===== config.mk =====
export PLATFORM = asap7
export DESIGN_NAME = spi_master_queue
export DESIGN_NICKNAME = d
export VERILOG_FILES = /design/src/rtl/spi_queue_pkg.sv /design/src/rtl/spi_word_fifo.sv /design/src/rtl/spi_master_queue.sv
export SDC_FILE = /design/constraint.sdc
export NUM_CORES = 1
export LEC_CHECK = 0
export BUFFER_PORTS_ARGS = -buffer_cell BUFx2_ASAP7_75t_R
export CAP_MARGIN = 10
export CORE_MARGIN = 1
export CORE_UTILIZATION = 65
export CORNER = TC
export DETAILED_ROUTE_END_ITERATION = 8
export PLACE_DENSITY = 0.84
export RECOVER_POWER = 100
export SKIP_LAST_GASP = 1
export SLEW_MARGIN = 20
export SYNTH_ARGS = -nofsm -noshare
export SYNTH_HDL_FRONTEND = slang
export SYNTH_SLANG_ARGS = --single-unit

===== constraint.sdc =====
# times in ps, capacitances in fF
create_clock -name sys_clk -period 570 [get_ports sys_clk]
set_input_delay 57 -clock sys_clk [delete_from_list [all_inputs] [get_ports sys_clk]]
set_output_delay 57 -clock sys_clk [all_outputs]
set_load 1 [all_outputs]

===== src/rtl/spi_queue_pkg.sv =====
// Shared types and helpers for the SPI transaction sequencer.
package spi_queue_pkg;

  typedef enum logic [1:0] {
    IDLE      = 2'd0,
    START     = 2'd1,
    WAIT_BUSY = 2'd2,
    WAIT_DONE = 2'd3
  } state_t;

  // ceil(log2(value)), never below 1 so it can size a vector directly
  function automatic int clog2_min1(input int value);
    int w;
    w = 0;
    while ((1 << w) < value) w++;
    return (w < 1) ? 1 : w;
  endfunction

endpackage


===== src/rtl/spi_word_fifo.sv =====
// Synchronous show-ahead FIFO; the head word is on dout whenever not empty.
// A push into a full FIFO is accepted only when a pop frees a slot in the same cycle.
module spi_word_fifo
  import spi_queue_pkg::*;
#(
  parameter int NUM_DATA_BITS = 16,
  parameter int FIFO_DEPTH    = 4
) (
  input  logic                     clk,
  input  logic                     rst,
  input  logic                     push,
  input  logic                     pop,
  input  logic [NUM_DATA_BITS-1:0] din,
  output logic [NUM_DATA_BITS-1:0] dout,
  output logic                     full,
  output logic                     empty
);

  localparam int PTR_W = clog2_min1(FIFO_DEPTH);
  localparam int CNT_W = PTR_W + 1;

  logic [NUM_DATA_BITS-1:0] mem [FIFO_DEPTH];
  logic [PTR_W-1:0]         wr_ptr;
  logic [PTR_W-1:0]         rd_ptr;
  logic [CNT_W-1:0]         count;
  logic                     do_push;
  logic                     do_pop;

  assign full    = (count == CNT_W'(FIFO_DEPTH));
  assign empty   = (count == '0);
  assign do_pop  = pop && !empty;
  assign do_push = push && (!full || do_pop);
  // Empty FIFO presents zero rather than stale storage
  assign dout    = empty ? '0 : mem[rd_ptr];

  // Storage array, written on accepted pushes
  always_ff @(posedge clk) begin
    if (do_push) mem[wr_ptr] <= din;
  end

  // Pointers wrap naturally; count tracks occupancy
  always_ff @(posedge clk) begin
    if (rst) begin
      wr_ptr <= '0;
      rd_ptr <= '0;
      count  <= '0;
    end else begin
      if (do_push) wr_ptr <= wr_ptr + PTR_W'(1);
      if (do_pop)  rd_ptr <= rd_ptr + PTR_W'(1);
      case ({do_push, do_pop})
        2'b10:   count <= count + CNT_W'(1);
        2'b01:   count <= count - CNT_W'(1);
        default: count <= count;
      endcase
    end
  end

endmodule


===== src/rtl/spi_master_queue.sv =====
// Queues MOSI words, runs one driver transaction per word, collects MISO words.
//
// state     | meaning
// IDLE      | waiting for a queued word, an idle bus and an expired gap
// START     | comm_start high for this single cycle
// WAIT_BUSY | waiting for the driver to drop bus_ready
// WAIT_DONE | waiting for bus_ready to return; then reload the gap counter
module spi_master_queue
  import spi_queue_pkg::*;
#(
  parameter int NUM_DATA_BITS = 16,
  parameter int FIFO_DEPTH    = 4,
  parameter int GAP_CYCLES    = 0
) (
  input  logic                     sys_clk,
  input  logic                     rst,
  input  logic [NUM_DATA_BITS-1:0] tx_data,
  input  logic                     tx_valid,
  output logic                     tx_ready,
  output logic [NUM_DATA_BITS-1:0] rx_data,
  output logic                     rx_valid,
  input  logic                     rx_ready,
  output logic                     rx_overflow,
  output logic                     busy,
  output logic                     comm_start,
  output logic [NUM_DATA_BITS-1:0] mosi_data,
  input  logic                     bus_ready,
  input  logic                     miso_new_data,
  input  logic [NUM_DATA_BITS-1:0] miso_data
);

  localparam int GAP_W = clog2_min1(GAP_CYCLES + 1);

  state_t                   state;
  logic [GAP_W-1:0]         gap_cnt;
  logic                     tx_full;
  logic                     tx_empty;
  logic                     tx_push;
  logic                     tx_pop;
  logic [NUM_DATA_BITS-1:0] tx_head;
  logic                     rx_full;
  logic                     rx_empty;
  logic                     rx_pop;

  assign tx_ready = !tx_full;
  assign tx_push  = tx_valid && !tx_full;
  assign tx_pop   = (state == IDLE) && !tx_empty && bus_ready && (gap_cnt == '0);
  assign rx_valid = !rx_empty;
  assign rx_pop   = rx_valid && rx_ready;
  assign busy     = (state != IDLE) || !tx_empty;

  spi_word_fifo #(
    .NUM_DATA_BITS(NUM_DATA_BITS),
    .FIFO_DEPTH   (FIFO_DEPTH)
  ) u_tx_fifo (
    .clk  (sys_clk),
    .rst  (rst),
    .push (tx_push),
    .pop  (tx_pop),
    .din  (tx_data),
    .dout (tx_head),
    .full (tx_full),
    .empty(tx_empty)
  );

  spi_word_fifo #(
    .NUM_DATA_BITS(NUM_DATA_BITS),
    .FIFO_DEPTH   (FIFO_DEPTH)
  ) u_rx_fifo (
    .clk  (sys_clk),
    .rst  (rst),
    .push (miso_new_data),
    .pop  (rx_pop),
    .din  (miso_data),
    .dout (rx_data),
    .full (rx_full),
    .empty(rx_empty)
  );

  // Sticky drop flag: a MISO word arrived with no room and no same-cycle read
  always_ff @(posedge sys_clk) begin
    if (rst) begin
      rx_overflow <= 1'b0;
    end else if (miso_new_data && rx_full && !rx_pop) begin
      rx_overflow <= 1'b1;
    end
  end

  // Transaction sequencer with registered comm_start and mosi_data
  always_ff @(posedge sys_clk) begin
    if (rst) begin
      state      <= IDLE;
      gap_cnt    <= '0;
      comm_start <= 1'b0;
      mosi_data  <= '0;
    end else begin
      case (state)
        IDLE: begin
          if (gap_cnt != '0) begin
            gap_cnt <= gap_cnt - GAP_W'(1);
          end else if (tx_pop) begin
            mosi_data  <= tx_head;
            comm_start <= 1'b1;
            state      <= START;
          end
        end
        START: begin
          comm_start <= 1'b0;
          state      <= WAIT_BUSY;
        end
        WAIT_BUSY: begin
          if (!bus_ready) state <= WAIT_DONE;
        end
        WAIT_DONE: begin
          if (bus_ready) begin
            gap_cnt <= GAP_W'(GAP_CYCLES);
            state   <= IDLE;
          end
        end
        default: state <= IDLE;
      endcase
    end
  end

endmodule


## Word level (Yosys, flattened, before mapping)

Memory sizes are Yosys's and may differ from the RTL's. A register that Yosys moved wholly into a read port is not among the register bits.
Cells that the tools add are included.

- Logic and storage cells: 86
- ROM bits: 0
- Register bits: 19
- Latch bits: 0
- Input bits: 38
- Memory bits (writable): 128
- Memories: 2

- Magnitude comparators: 0
- Eq/ne operators: 13
- Shifts and indexed selects: 0
- $mul: 0
- Multiplexer cells: 20
- Reductions and logical operators: 31
- Divide/modulo/power cells: 0
- Bitwise logic cells: 1
- Add/subtract/negate cells: 9

Memory list:

| name | words | bits a word | read ports | clocked after memory_dff | wr ports | line | text |
|---|---|---|---|---|---|---|---|
| u_rx_fifo.mem | 4 | 16 | 1 | 1 | 1 | spi_word_fifo.sv:22 | `logic [NUM_DATA_BITS-1:0] mem [FIFO_DEPTH];` |
| u_tx_fifo.mem | 4 | 16 | 1 | 1 | 1 | spi_word_fifo.sv:22 |  |

Operators with widths:

| operator | count |
|---|---|
| two-way mux 16 bit | 1 |
| two-way mux 2 bit | 6 |
| case mux 3 bit (2 select lines) | 2 |
| logical AND 1 bit | 11 |
| nonzero test 2 bit | 5 |
| adder 2 x 1 -> 2 bit, second input constant | 4 |
| equality test 2 bit, second input constant | 4 |
| two-way mux 1 bit | 8 |
| case mux 2 bit (4 select lines) | 1 |
| adder 3 x 1 -> 3 bit, second input constant | 2 |
| equality test 2 x 1 -> 1 bit, second input constant | 3 |
| equality test 3 bit, second input constant | 2 |
| logical NOT 3 bit | 2 |
| != test 2 bit, second input constant | 3 |
| AND reduction 3 bit | 2 |
| subtractor 3 x 1 -> 3 bit, second input constant | 2 |
| logical NOT 1 bit | 5 |
| case mux 1 bit (2 select lines) | 2 |
| AND reduction 4 bit | 1 |
| logical OR 1 bit | 3 |
| logical NOT 2 bit | 1 |
| != test 2 x 1 -> 1 bit, second input constant | 1 |
| AND reduction 2 bit | 1 |
| inverter 1 bit | 1 |
| subtractor 1 bit, second input constant | 1 |

## Logic depth before layout (Yosys ltp)

Gate-level depths: netlist of the first run.

- Depth in word-level cells: 10
- Gate-level depth with buffers: 7
- Depth with buffers taken out: 4

## By module

A second synthesis of the first run with hierarchy kept.

- Cells, all modules: 907
- Area, all modules: 114.322 um2

Modules (own cells, without submodules):

| module | sequential area each (um2) | area each (um2) | cells each | times used |
|---|---|---|---|---|
| spi_word_fifo | 21.287 | 50.563 | 403 | 2 |
| spi_master_queue | 5.832 | 13.195 | 101 | 1 |

## Least setup slack after synthesis of the first run

OpenSTA, ideal clock, no wires.

- Path type: reg-to-output
- Start point: register (tool-made name)
- End point: output rx_data[3]
- Cell stages (with the launch flop): 6
- Path slack: 320.0 ps
- Arrival time: 193.0 ps
- Required time: 513.0 ps
- Buffers on the path: 2
- Path through: DFFHQNx1 > BUFx2 > BUFx2 > NAND2x1 > OA211x2 > OA21x2

RTL lines:

| item | line | text |
|---|---|---|
| to (decl) | spi_master_queue.sv:20 | `output logic [NUM_DATA_BITS-1:0] rx_data,` |

==> results of run 1 <==
==> metrics by stage <==
stage | utilization | power, mW | hold slack (ps) | instance area, um2 | instances
after global routing | 0.716 | 1.19 | 1.99 | 122 | 1072
after detailed placement | 0.679 | 0.889 | 54.4 | 116 | 1009
final | 0.716 | 1.16 | 3.49 | 122 | 1072
after floorplan | - | 0.858 | 52.2 | 114 | 903
after CTS | 0.715 | 1.16 | 0.103 | 122 | 1060
after global placement | 0.676 | 0.884 | 53.8 | 115 | 1007
==> worst register-to-register path, stage by stage (launching register included) <==
cell and delay, ps:
DFFHQNx1 180, BUFx2 102, NAND2x1 26, OA211x2 39, OR3x1 33, AND3x2 20
==> routing by layer <==
| layer | track usage | vias to the layer above | part of all wire |
|---|---|---|---|
| M7 | 0 | - | 0 |
| M3 | 0.230 | 406 | 0.50 |
| M6 | 0 | 0 | 0 |
| M2 | 0.241 | 4135 | 0.37 |
| M4 | 0.0263 | 65 | 0.093 |
| M1 | - | 3134 | - |
| M5 | 0.0325 | 0 | 0.033 |
==> layout by cell type (no fill, tap or decap), drive strengths merged <==
cell type | netlist | routed
AND2 | 8 | 8
AND3 | 91 | 91
AND4 | 3 | 3
AND5 | 1 | 1
AO21 | 115 | 115
AO31 | 2 | 2
AOI21 | 7 | 7
AOI211 | 1 | 1
AOI221 | 1 | 1
BUF | 67 | 137
DFFHQN | 164 | 164
INV | 134 | 137
NAND2 | 92 | 92
NAND3 | 4 | 4
NOR2 | 33 | 33
NOR3 | 2 | 2
OA21 | 54 | 54
OA211 | 71 | 71
OA31 | 1 | 1
OAI21 | 2 | 2
OR2 | 4 | 4
OR3 | 23 | 23
OR4 | 17 | 17
XNOR2 | 6 | 6
==> cells by family after synthesis <==
family,share of synthesized area
AOI/OAI and AO/OA,0.232
xor gates and xnor gates,0.00843
buffers and inverters,0.112
DFF,0.419
and+or+nand+nor,0.228
==> registers in the layout (all words and copies together) (netlist names), 3 cells and up, named ones only <==
signal / cells
u_rx_fifo.mem: 64
u_rx_fifo.count: 3
mosi_data: 16
u_tx_fifo.count: 3
u_tx_fifo.mem: 64
==> cell type report <==
| cell class | count | area [um2] | area share |
|---|---|---|---|
| clock inverters | 3 | 0.219 | 0.00179 |
| multi-input cells | 538 | 52.8 | 0.432 |
| clock buffers | 28 | 4.43 | 0.0363 |
| inverters | 134 | 5.86 | 0.0480 |
| repair buffers | 109 | 8.33 | 0.0681 |
| well taps | 96 | 2.80 | 0.0229 |
| flip-flops and latches | 164 | 47.8 | 0.391 |
==> where the power goes <==
part,internal [mW],switching (mW),total (mW)
registers,0.519,0.0643,0.583
clock network,0.153,0.119,0.272
logic,0.170,0.130,0.300
total,0.841,0.314,1.16
==> worst min path at each step <==
stage,startpoint,endpoint,slack [ps],cells past startpoint
2_1_floorplan,u_tx_fifo.mem[2][12],u_tx_fifo.mem[2][12],52,1
3_3_place_gp,u_tx_fifo.mem[2][12],u_tx_fifo.mem[2][12],54,1
3_5_place_dp,u_tx_fifo.mem[2][12],u_tx_fifo.mem[2][12],54,1
4_1_cts,miso_data[7],u_rx_fifo.mem[0][7],0.1,2
5_1_grt,rst,u_tx_fifo.wr_ptr[1],2,2
6_report,rst,u_tx_fifo.wr_ptr[1],3,2
==> what timing repair did <==
| item | CTS | global route |
|---|---|---|
| endpoints found under the hold margin | 28 | 13 |
| hold buffers | 20 | 12 |
| resized for setup | 0 | 0 |
| setup buffers | 0 | 0 |
==> results.txt, run 1 <==
clock buffer depth: 2
critical path depth: 4
core area: 171 um2
die area: 233 um2
Final Cycle Share: 0.755
Setup crit end kind: output pin
PortBufs: 74
Routed Antenna Nets: 0
asr flop ratio synth: 0
WL M4: 191 um
max cap viols: 0
fin nets: 1002
CP delay by family, top: flip-flops
YS warnings: 1
R2R cell count: 5
Worst-Skew Late Latency: 85 ps
Synth area leader: DFFHQNx1
CTS tree: done
CP Buf/Inv Count: 2
CTS buffer count: 17
first-pass GRT wire length: 3310 um
Main synth FF type: DFFHQNx1
final setup skew: 6.46 ps
endpoints failing setup: 0
final worst slack: 140 ps
peak supply drop: 2.73 mV
M2 WL: 762 um
detailed-route vias per instance: 7.22
min Tclk post-route: 430 ps
status: finished with violations
CP Capture Point: rx_data[9]
Slew headroom: -0.0551
First DRT Iteration DRCs: 162
max incr delay on CP: 100 ps
DR pass1 iterations: 3
Clock Sink Count: 164
synth cell count leaders: 164 x DFFHQNx1, 134 x INVx1, 85 x NAND2x1
violated checks: slew limit
CP Launch Type: flip-flop
worst flop-to-flop path endpoint: mosi_data[11]
Slowest-stage cell, CP: DFFHQNx1
path type of the worst setup path: reg2out
fillers: 882
Arr. time, crit path: 373 ps
drc violations: 0
Critical R2R Launch: u_tx_fifo.rd_ptr[0]
count leader, synth: DFFHQNx1
Initial Util: 0.668
share of cells above drive strength 1: 0.339
FMAX: 2320 MHz
final wirelength: 2050 um
Slew Viols, Final: 42
RD Place Congestion: 0.549
post-synthesis register bit count: 164
cell-by-cell trace of the critical path: INVx1 > OA211x2 > OA21x2 > BUFx2
worst path required time: 513 ps
vias in the first global route: 7171
drt wl/cell: 1.91 um
antenna cells: 0
Worst-Margin Slew: 338 ps
Pleak: 105 nW
Syn Area/Cell: 0.126 um2
worst slack, placed: 228 ps
Clock Pin Slew Worst Setup and Hold Paths: 15 ps
CP max FO: 17
Gate Count Post-Synth: 903
die height: 15.3 um
M3 routed WL: 1030 um
Cell Area, Synth: 114 um2
Net Count, Synth: 941
Rows: 48
Vias: 7740
largest net degree at the start of global routing: 42
All-Layer GR Usage: 0.109
Final Hold Viols: 0
Boundary Pins: 75
Area Overhead vs Synth: 7.10%
share of the synthesized area in the top cell type: 0.419
PwrDens: 9450 nW/um2
setup_tns: 0 ps
hold crit path type: in2reg
CTS Root Cell: BUFx4
Synth area leaders: DFFHQNx1 42%, OA211x2 7.3%, NAND2x1 6.5%
Yosys cell types: 35
GRT overflow: 0
Die W: 15.3 um
Final HPWL DP: 1310 um
Worst R2R Setup Slack: 163 ps
H-tree levels: 4
Seq/Total Area, Yosys: 0.419
RSZ-0062 raised after global routing: false
Note: power is estimated with default switching activity, not from simulation.
==> inputs of run 2 (changes only) <==
--- a/config.mk
+++ b/config.mk
@@ -8,10 +8,10 @@
 export BUFFER_PORTS_ARGS = -buffer_cell BUFx2_ASAP7_75t_R
 export CAP_MARGIN = 10
 export CORE_MARGIN = 1
-export CORE_UTILIZATION = 65
+export CORE_UTILIZATION = 54
 export CORNER = TC
 export DETAILED_ROUTE_END_ITERATION = 8
-export PLACE_DENSITY = 0.84
+export PLACE_DENSITY = 0.75
 export RECOVER_POWER = 100
 export SKIP_LAST_GASP = 1
 export SLEW_MARGIN = 20
==> constraint.sdc (replaced) <==
# times in ps, capacitances in fF
create_clock -name sys_clk -period 380 [get_ports sys_clk]
set_input_delay 38 -clock sys_clk [delete_from_list [all_inputs] [get_ports sys_clk]]
set_output_delay 38 -clock sys_clk [all_outputs]
set_load 1 [all_outputs]
==> run 2 against run 1 <==
  * The run now ends clean
  * Global-route usage is 1.4 points lower
  * Power is 58% higher
  * Count of clock-buffer cells in the layout is 5 lower
  * Core utilization is 10 points lower
  * Critical endpoint is now rx_data[14]
  * Via count is 1.6% higher
  * Hold slack worse by 0.10 ps
  * Critical path depth is 1 higher
  * Clock power is 81% higher
  * Clock skew is 0.34 ps lower
  * Non-clock buffer count is 48 higher
==> results.txt, run 2 (synthesis gave the netlist of run 1 again) <==
status: finished clean
path type of the worst setup path: reg2out
First DRT Iteration DRCs: 154
detailed-route vias per instance: 6.95
min Tclk post-route: 362 ps
final wirelength: 2120 um
critical path depth: 5
die area: 273 um2
Initial Util: 0.551
Area Overhead vs Synth: 11.7%
max cap viols: 0
DR pass1 iterations: 4
hold-fix buffer count after cts: 68
Pleak: 111 nW
Arr. time, crit path: 324 ps
peak supply drop: 3.98 mV
H-tree levels: 4
CTS Root Cell: BUFx4
FMAX: 2760 MHz
endpoints failing setup: 0
CP Launch Type: flip-flop
worst path required time: 342 ps
Final Hold Viols: 0
CP Buf/Inv Count: 3
Largest regs: u_rx_fifo.mem: 64 flops, u_tx_fifo.mem: 64 flops, mosi_data: 16 flops
Die W: 16.5 um
Clock Sink Count: 164
Critical R2R Launch: u_tx_fifo.count[2]
commonest cells after routing, fill and taps aside: 162 x DFFHQNx1, 148 x BUFx2, 134 x INVx1
fin nets: 1050
clock buffer depth: 2
vias in the first global route: 7245
Final HPWL DP: 1370 um
PwrDens: 14300 nW/um2
Worst-Margin Slew: 211 ps
CP delay by family, top: buffers and inverters
R2R cell count: 4
Slowest-stage cell, CP: OA211x2
setup_tns: 0 ps
Area after DPL: 117 um2
Post-CTS Setup Bufs: 0
All-Layer GR Usage: 0.0949
cell-by-cell trace of the critical path: BUFx3 > INVx1 > OA211x2 > OA21x2 > BUFx2
post-CTS sizing: 0
worst slack, placed: 92.7 ps
max incr delay on CP: 62 ps
Setup crit end kind: output pin
final setup skew: 6.11 ps
RSZ-0062 raised after global routing: false
CP max FO: 17
antenna cells: 0
worst flop-to-flop path endpoint: mosi_data[10]
first-pass GRT wire length: 3460 um
Final Cycle Share: 0.953
CTS buffer count: 17
GRT overflow: 0
Vias: 7860
Slew headroom: 0.342
Boundary Pins: 75
final worst slack: 17.7 ps
fillers: 1121
hold_sp: rx_ready
Routed Antenna Nets: 0
Final Cell Area: 127 um2
drc violations: 0
Clock Pin Slew Worst Setup and Hold Paths: 17 ps
die height: 16.5 um
hold crit path type: in2reg
Slew Viols, Final: 0
drt wl/cell: 1.87 um
commonest non-fill, non-tap cell in the layout: DFFHQNx1
largest net degree at the start of global routing: 67
PortBufs: 74
core area: 207 um2
share of cells above drive strength 1: 0.375
Worst-Skew Late Latency: 85 ps
Worst R2R Setup Slack: 37 ps
hold depth: 3
CTS tree: done
Rows: 53
RD Place Congestion: 0.544
## run 2: cell types whose count changed in the layout (fill, tap and decap cells not counted), moves of 2 or more
cell,delta
BUFx2,+34
BUFx3,+7
INVx5,+3
INVx6,+3
BUFx24,+2
BUFx6f,+2
## run 2: through the flow
| step | power, mW | hold WS (ps) | util | std cells |
|---|---|---|---|---|
| final | 1.82 | 3.39 | 0.616 | 1131 |
| after CTS | 1.83 | 0.186 | 0.618 | 1128 |
| after global routing | 1.88 | 0.865 | 0.616 | 1131 |
| after floorplan | 1.29 | 46.2 | - | 903 |
| after detailed placement | 1.34 | 54.6 | 0.565 | 1028 |
| after global placement | 1.33 | 54.7 | 0.565 | 1028 |
## run 2: layout make-up
| cell class | count | area (um2) | area share |
|---|---|---|---|
| flip-flops and latches | 164 | 47.9 | 0.375 |
| well taps | 106 | 3.09 | 0.0242 |
| multi-input cells | 538 | 53.0 | 0.415 |
| repair buffers | 157 | 11.7 | 0.0917 |
| inverters | 134 | 5.86 | 0.0460 |
| clock buffers | 23 | 4.88 | 0.0383 |
| clock inverters | 9 | 1.15 | 0.00903 |
## run 2: power by group
group,leakage (nW),total (mW),internal (mW),switching [mW]
clock,8.52,0.493,0.282,0.210
combinational,64.6,0.468,0.261,0.207
sequential,37.4,0.862,0.777,0.0853
## run 2: how the worst max path moves through the flow
stage / endpoint / slack (ps) / startpoint
2_1_floorplan: u_tx_fifo.mem[1][10] / 142 / u_tx_fifo.count[1]
3_3_place_gp: u_tx_fifo.mem[1][13] / 97 / u_tx_fifo.wr_ptr[0]
3_5_place_dp: u_tx_fifo.mem[1][10] / 93 / u_tx_fifo.wr_ptr[0]
4_1_cts: rx_data[10] / 13 / flip-flop
5_1_grt: rx_data[10] / 3 / flip-flop
6_report: rx_data[14] / 18 / flip-flop
## run 2: worst min-delay path, delay by kind of cell
family	cells	cell delay [ps]
buffers and inverters	1	24
AO/OA/AOI/OAI	1	20
AND/OR/NAND/NOR	1	16
## run 2: per-layer routing
layer  part of all wire  wire length [um]  vias up  track usage
M7                    0                 0        -            0
M6                    0                 0        0            0
M5                0.023                48        0       0.0233
M4                0.081               172       63       0.0224
M3                 0.49              1040      382        0.191
M2                 0.41               859     4185        0.226
M1                    -                 -     3230            -
==> inputs of run 3 (changes only) <==
--- a/config.mk
+++ b/config.mk
@@ -13,6 +13,7 @@
 export DETAILED_ROUTE_END_ITERATION = 8
 export PLACE_DENSITY = 0.75
 export RECOVER_POWER = 100
+export SETUP_SLACK_MARGIN = 50.0
 export SKIP_LAST_GASP = 1
 export SLEW_MARGIN = 20
 export SYNTH_ARGS = -nofsm -noshare
==> run 3 against run 2 <==
  * Clock power barely moved
  * Count of clock-buffer cells in the layout did not move
  * First-iteration DRC count rose by 10%
  * Cell count rose by 0.27%
  * Critical path type is now reg2reg
  * Combinational power barely moved
==> results.txt, run 3 (synthesis gave the netlist of run 1 again) <==
status: finished clean
commonest non-fill, non-tap cell in the layout: DFFHQNx1
Initial Util: 0.551
die area: 273 um2
Slew Viols, Final: 0
Arr. time, crit path: 412 ps
Boundary Pins: 75
clock buffer depth: 2
R2R cell count: 4
Clock power frac: 0.270
Critical R2R Launch: u_tx_fifo.count[2]
CTS buffer count: 17
endpoints failing setup: 0
worst flop-to-flop path endpoint: mosi_data[10]
max cap viols: 0
Routed Antenna Nets: 0
core area: 207 um2
drc violations: 0
Die W: 16.5 um
largest net degree at the start of global routing: 67
CP max FO: 19
Largest regs: u_rx_fifo.mem: 64 flops, u_tx_fifo.mem: 64 flops, mosi_data: 16 flops
vias in the first global route: 7246
Final Cycle Share: 0.904
max incr delay on CP: 110 ps
detailed-route vias per instance: 6.99
Worst Setup SP: u_tx_fifo.count[2]
Psw: 0.504 mW
fin nets: 1053
Overall Power: 1.82 mW
setup_tns: 0 ps
hold crit path type: in2reg
Final HPWL DP: 1370 um
Pleak: 112 nW
Clock Sink Count: 164
CP Capture Point: mosi_data[10]
Worst-Skew Late Latency: 85 ps
Rows: 53
First DRT Iteration DRCs: 170
Setup crit end kind: flip-flop
CTS tree: done
FMAX: 2910 MHz
antenna cells: 0
Clock Pin Slew Worst Setup and Hold Paths: 17 ps
Internal Pwr Total: 1.32 mW
first-pass GRT wire length: 3460 um
Slowest-stage cell, CP: NAND2x1
commonest cells after routing, fill and taps aside: 161 x DFFHQNx1, 148 x BUFx2, 133 x INVx1
die height: 16.5 um
CP Launch Type: flip-flop
Switching Share: 0.276
combinational fraction of design power: 0.257
CTS Root Cell: BUFx4
RSZ-0062 raised after global routing: true
Vias: 7926
DR pass1 iterations: 4
PwrDens: 14200 nW/um2
Worst R2R Setup Slack: 36 ps
worst path required time: 449 ps
share of cells above drive strength 1: 0.376
H-tree levels: 4
Worst-Margin Slew: 214 ps
drt wl/cell: 1.90 um
final wirelength: 2150 um
cell-by-cell trace of the critical path: NAND3x1 > NAND2x1 > OR3x1 > AND3x2
GRT overflow: 0
peak supply drop: 3.98 mV
Slew headroom: 0.330
Area Overhead vs Synth: 12.2%
RD Place Congestion: 0.544
Final Hold Viols: 0
All-Layer GR Usage: 0.0949
final setup skew: 5.86 ps
min Tclk post-route: 344 ps
path type of the worst setup path: reg2reg
PortBufs: 74
sequential power share: 0.472
## run 3: cell count changes in the layout (fill, tap and decap cells not counted), sizes merged
cell  before  now
BUF      180  183
## run 3: metal layers
metal	part of all wire	wire, um	vias up	GRT usage
M7	0	0	-	0
M6	0	0	0	0
M5	0.022	47	0	0.0233
M4	0.080	172	63	0.0224
M3	0.49	1060	392	0.191
M2	0.41	877	4235	0.226
M1	-	-	3236	-
## run 3: power groups by stage
stage / clock, mW / sequential, mW / combinational (mW)
floorplan: 0 / 0.870 / 0.417
global placement: 0 / 0.879 / 0.451
detailed placement: 0 / 0.881 / 0.455
CTS: 0.495 / 0.863 / 0.471
global route: 0.512 / 0.869 / 0.497
finish: 0.493 / 0.862 / 0.469
## run 3: timing repair
action,CTS,global route
resized for setup,5,6
gates cloned,0,1
hold endpoints to repair,118,3
setup endpoints to repair,16,16
pin swaps,1,0
setup buffers,2,0
hold buffers,68,3
## run 3: critical path, delay by kind of cell (launching register included)
kind / cells / cell delay [ps]
DFF: 1 / 84
and+or+nand+nor: 4 / 238
## run 3: worst min-delay path by stage
stage / start / end / slack, ps / cells after the start
global placement: u_tx_fifo.mem[2][12] / u_tx_fifo.mem[2][12] / 55 / 1
CTS: tx_data[4] / u_tx_fifo.mem[0][4] / 0.2 / 3
global route: rx_ready / u_rx_fifo.rd_ptr[0] / 2 / 3
finish: rx_ready / flip-flop / 3 / 3
floorplan: tx_data[5] / u_tx_fifo.mem[0][5] / 46 / 1
detailed placement: u_tx_fifo.mem[2][12] / u_tx_fifo.mem[2][12] / 55 / 1
## run 3: area by class of cell
| type | instances | area (um2) |
|---|---|---|
| fillers | 1120 | 79.0 |
| multi-input cells | 538 | 52.9 |
| flip-flops and latches | 164 | 47.9 |
| repair buffers | 160 | 12.3 |
| inverters | 134 | 5.90 |
| clock buffers | 23 | 4.88 |
| well taps | 106 | 3.09 |
| clock inverters | 9 | 1.15 |
## run 3: metrics by stage
step	setup WS (ps)	util	hold slack (ps)	cell area, um2	std cells
after floorplan	142	-	46.2	114	903
after global placement	97.1	0.565	54.7	117	1028
after detailed placement	92.7	0.565	54.6	117	1028
after CTS	51.6	0.620	0.186	128	1130
after global routing	23.7	0.618	1.97	128	1134
final	36.4	0.618	3.27	128	1134
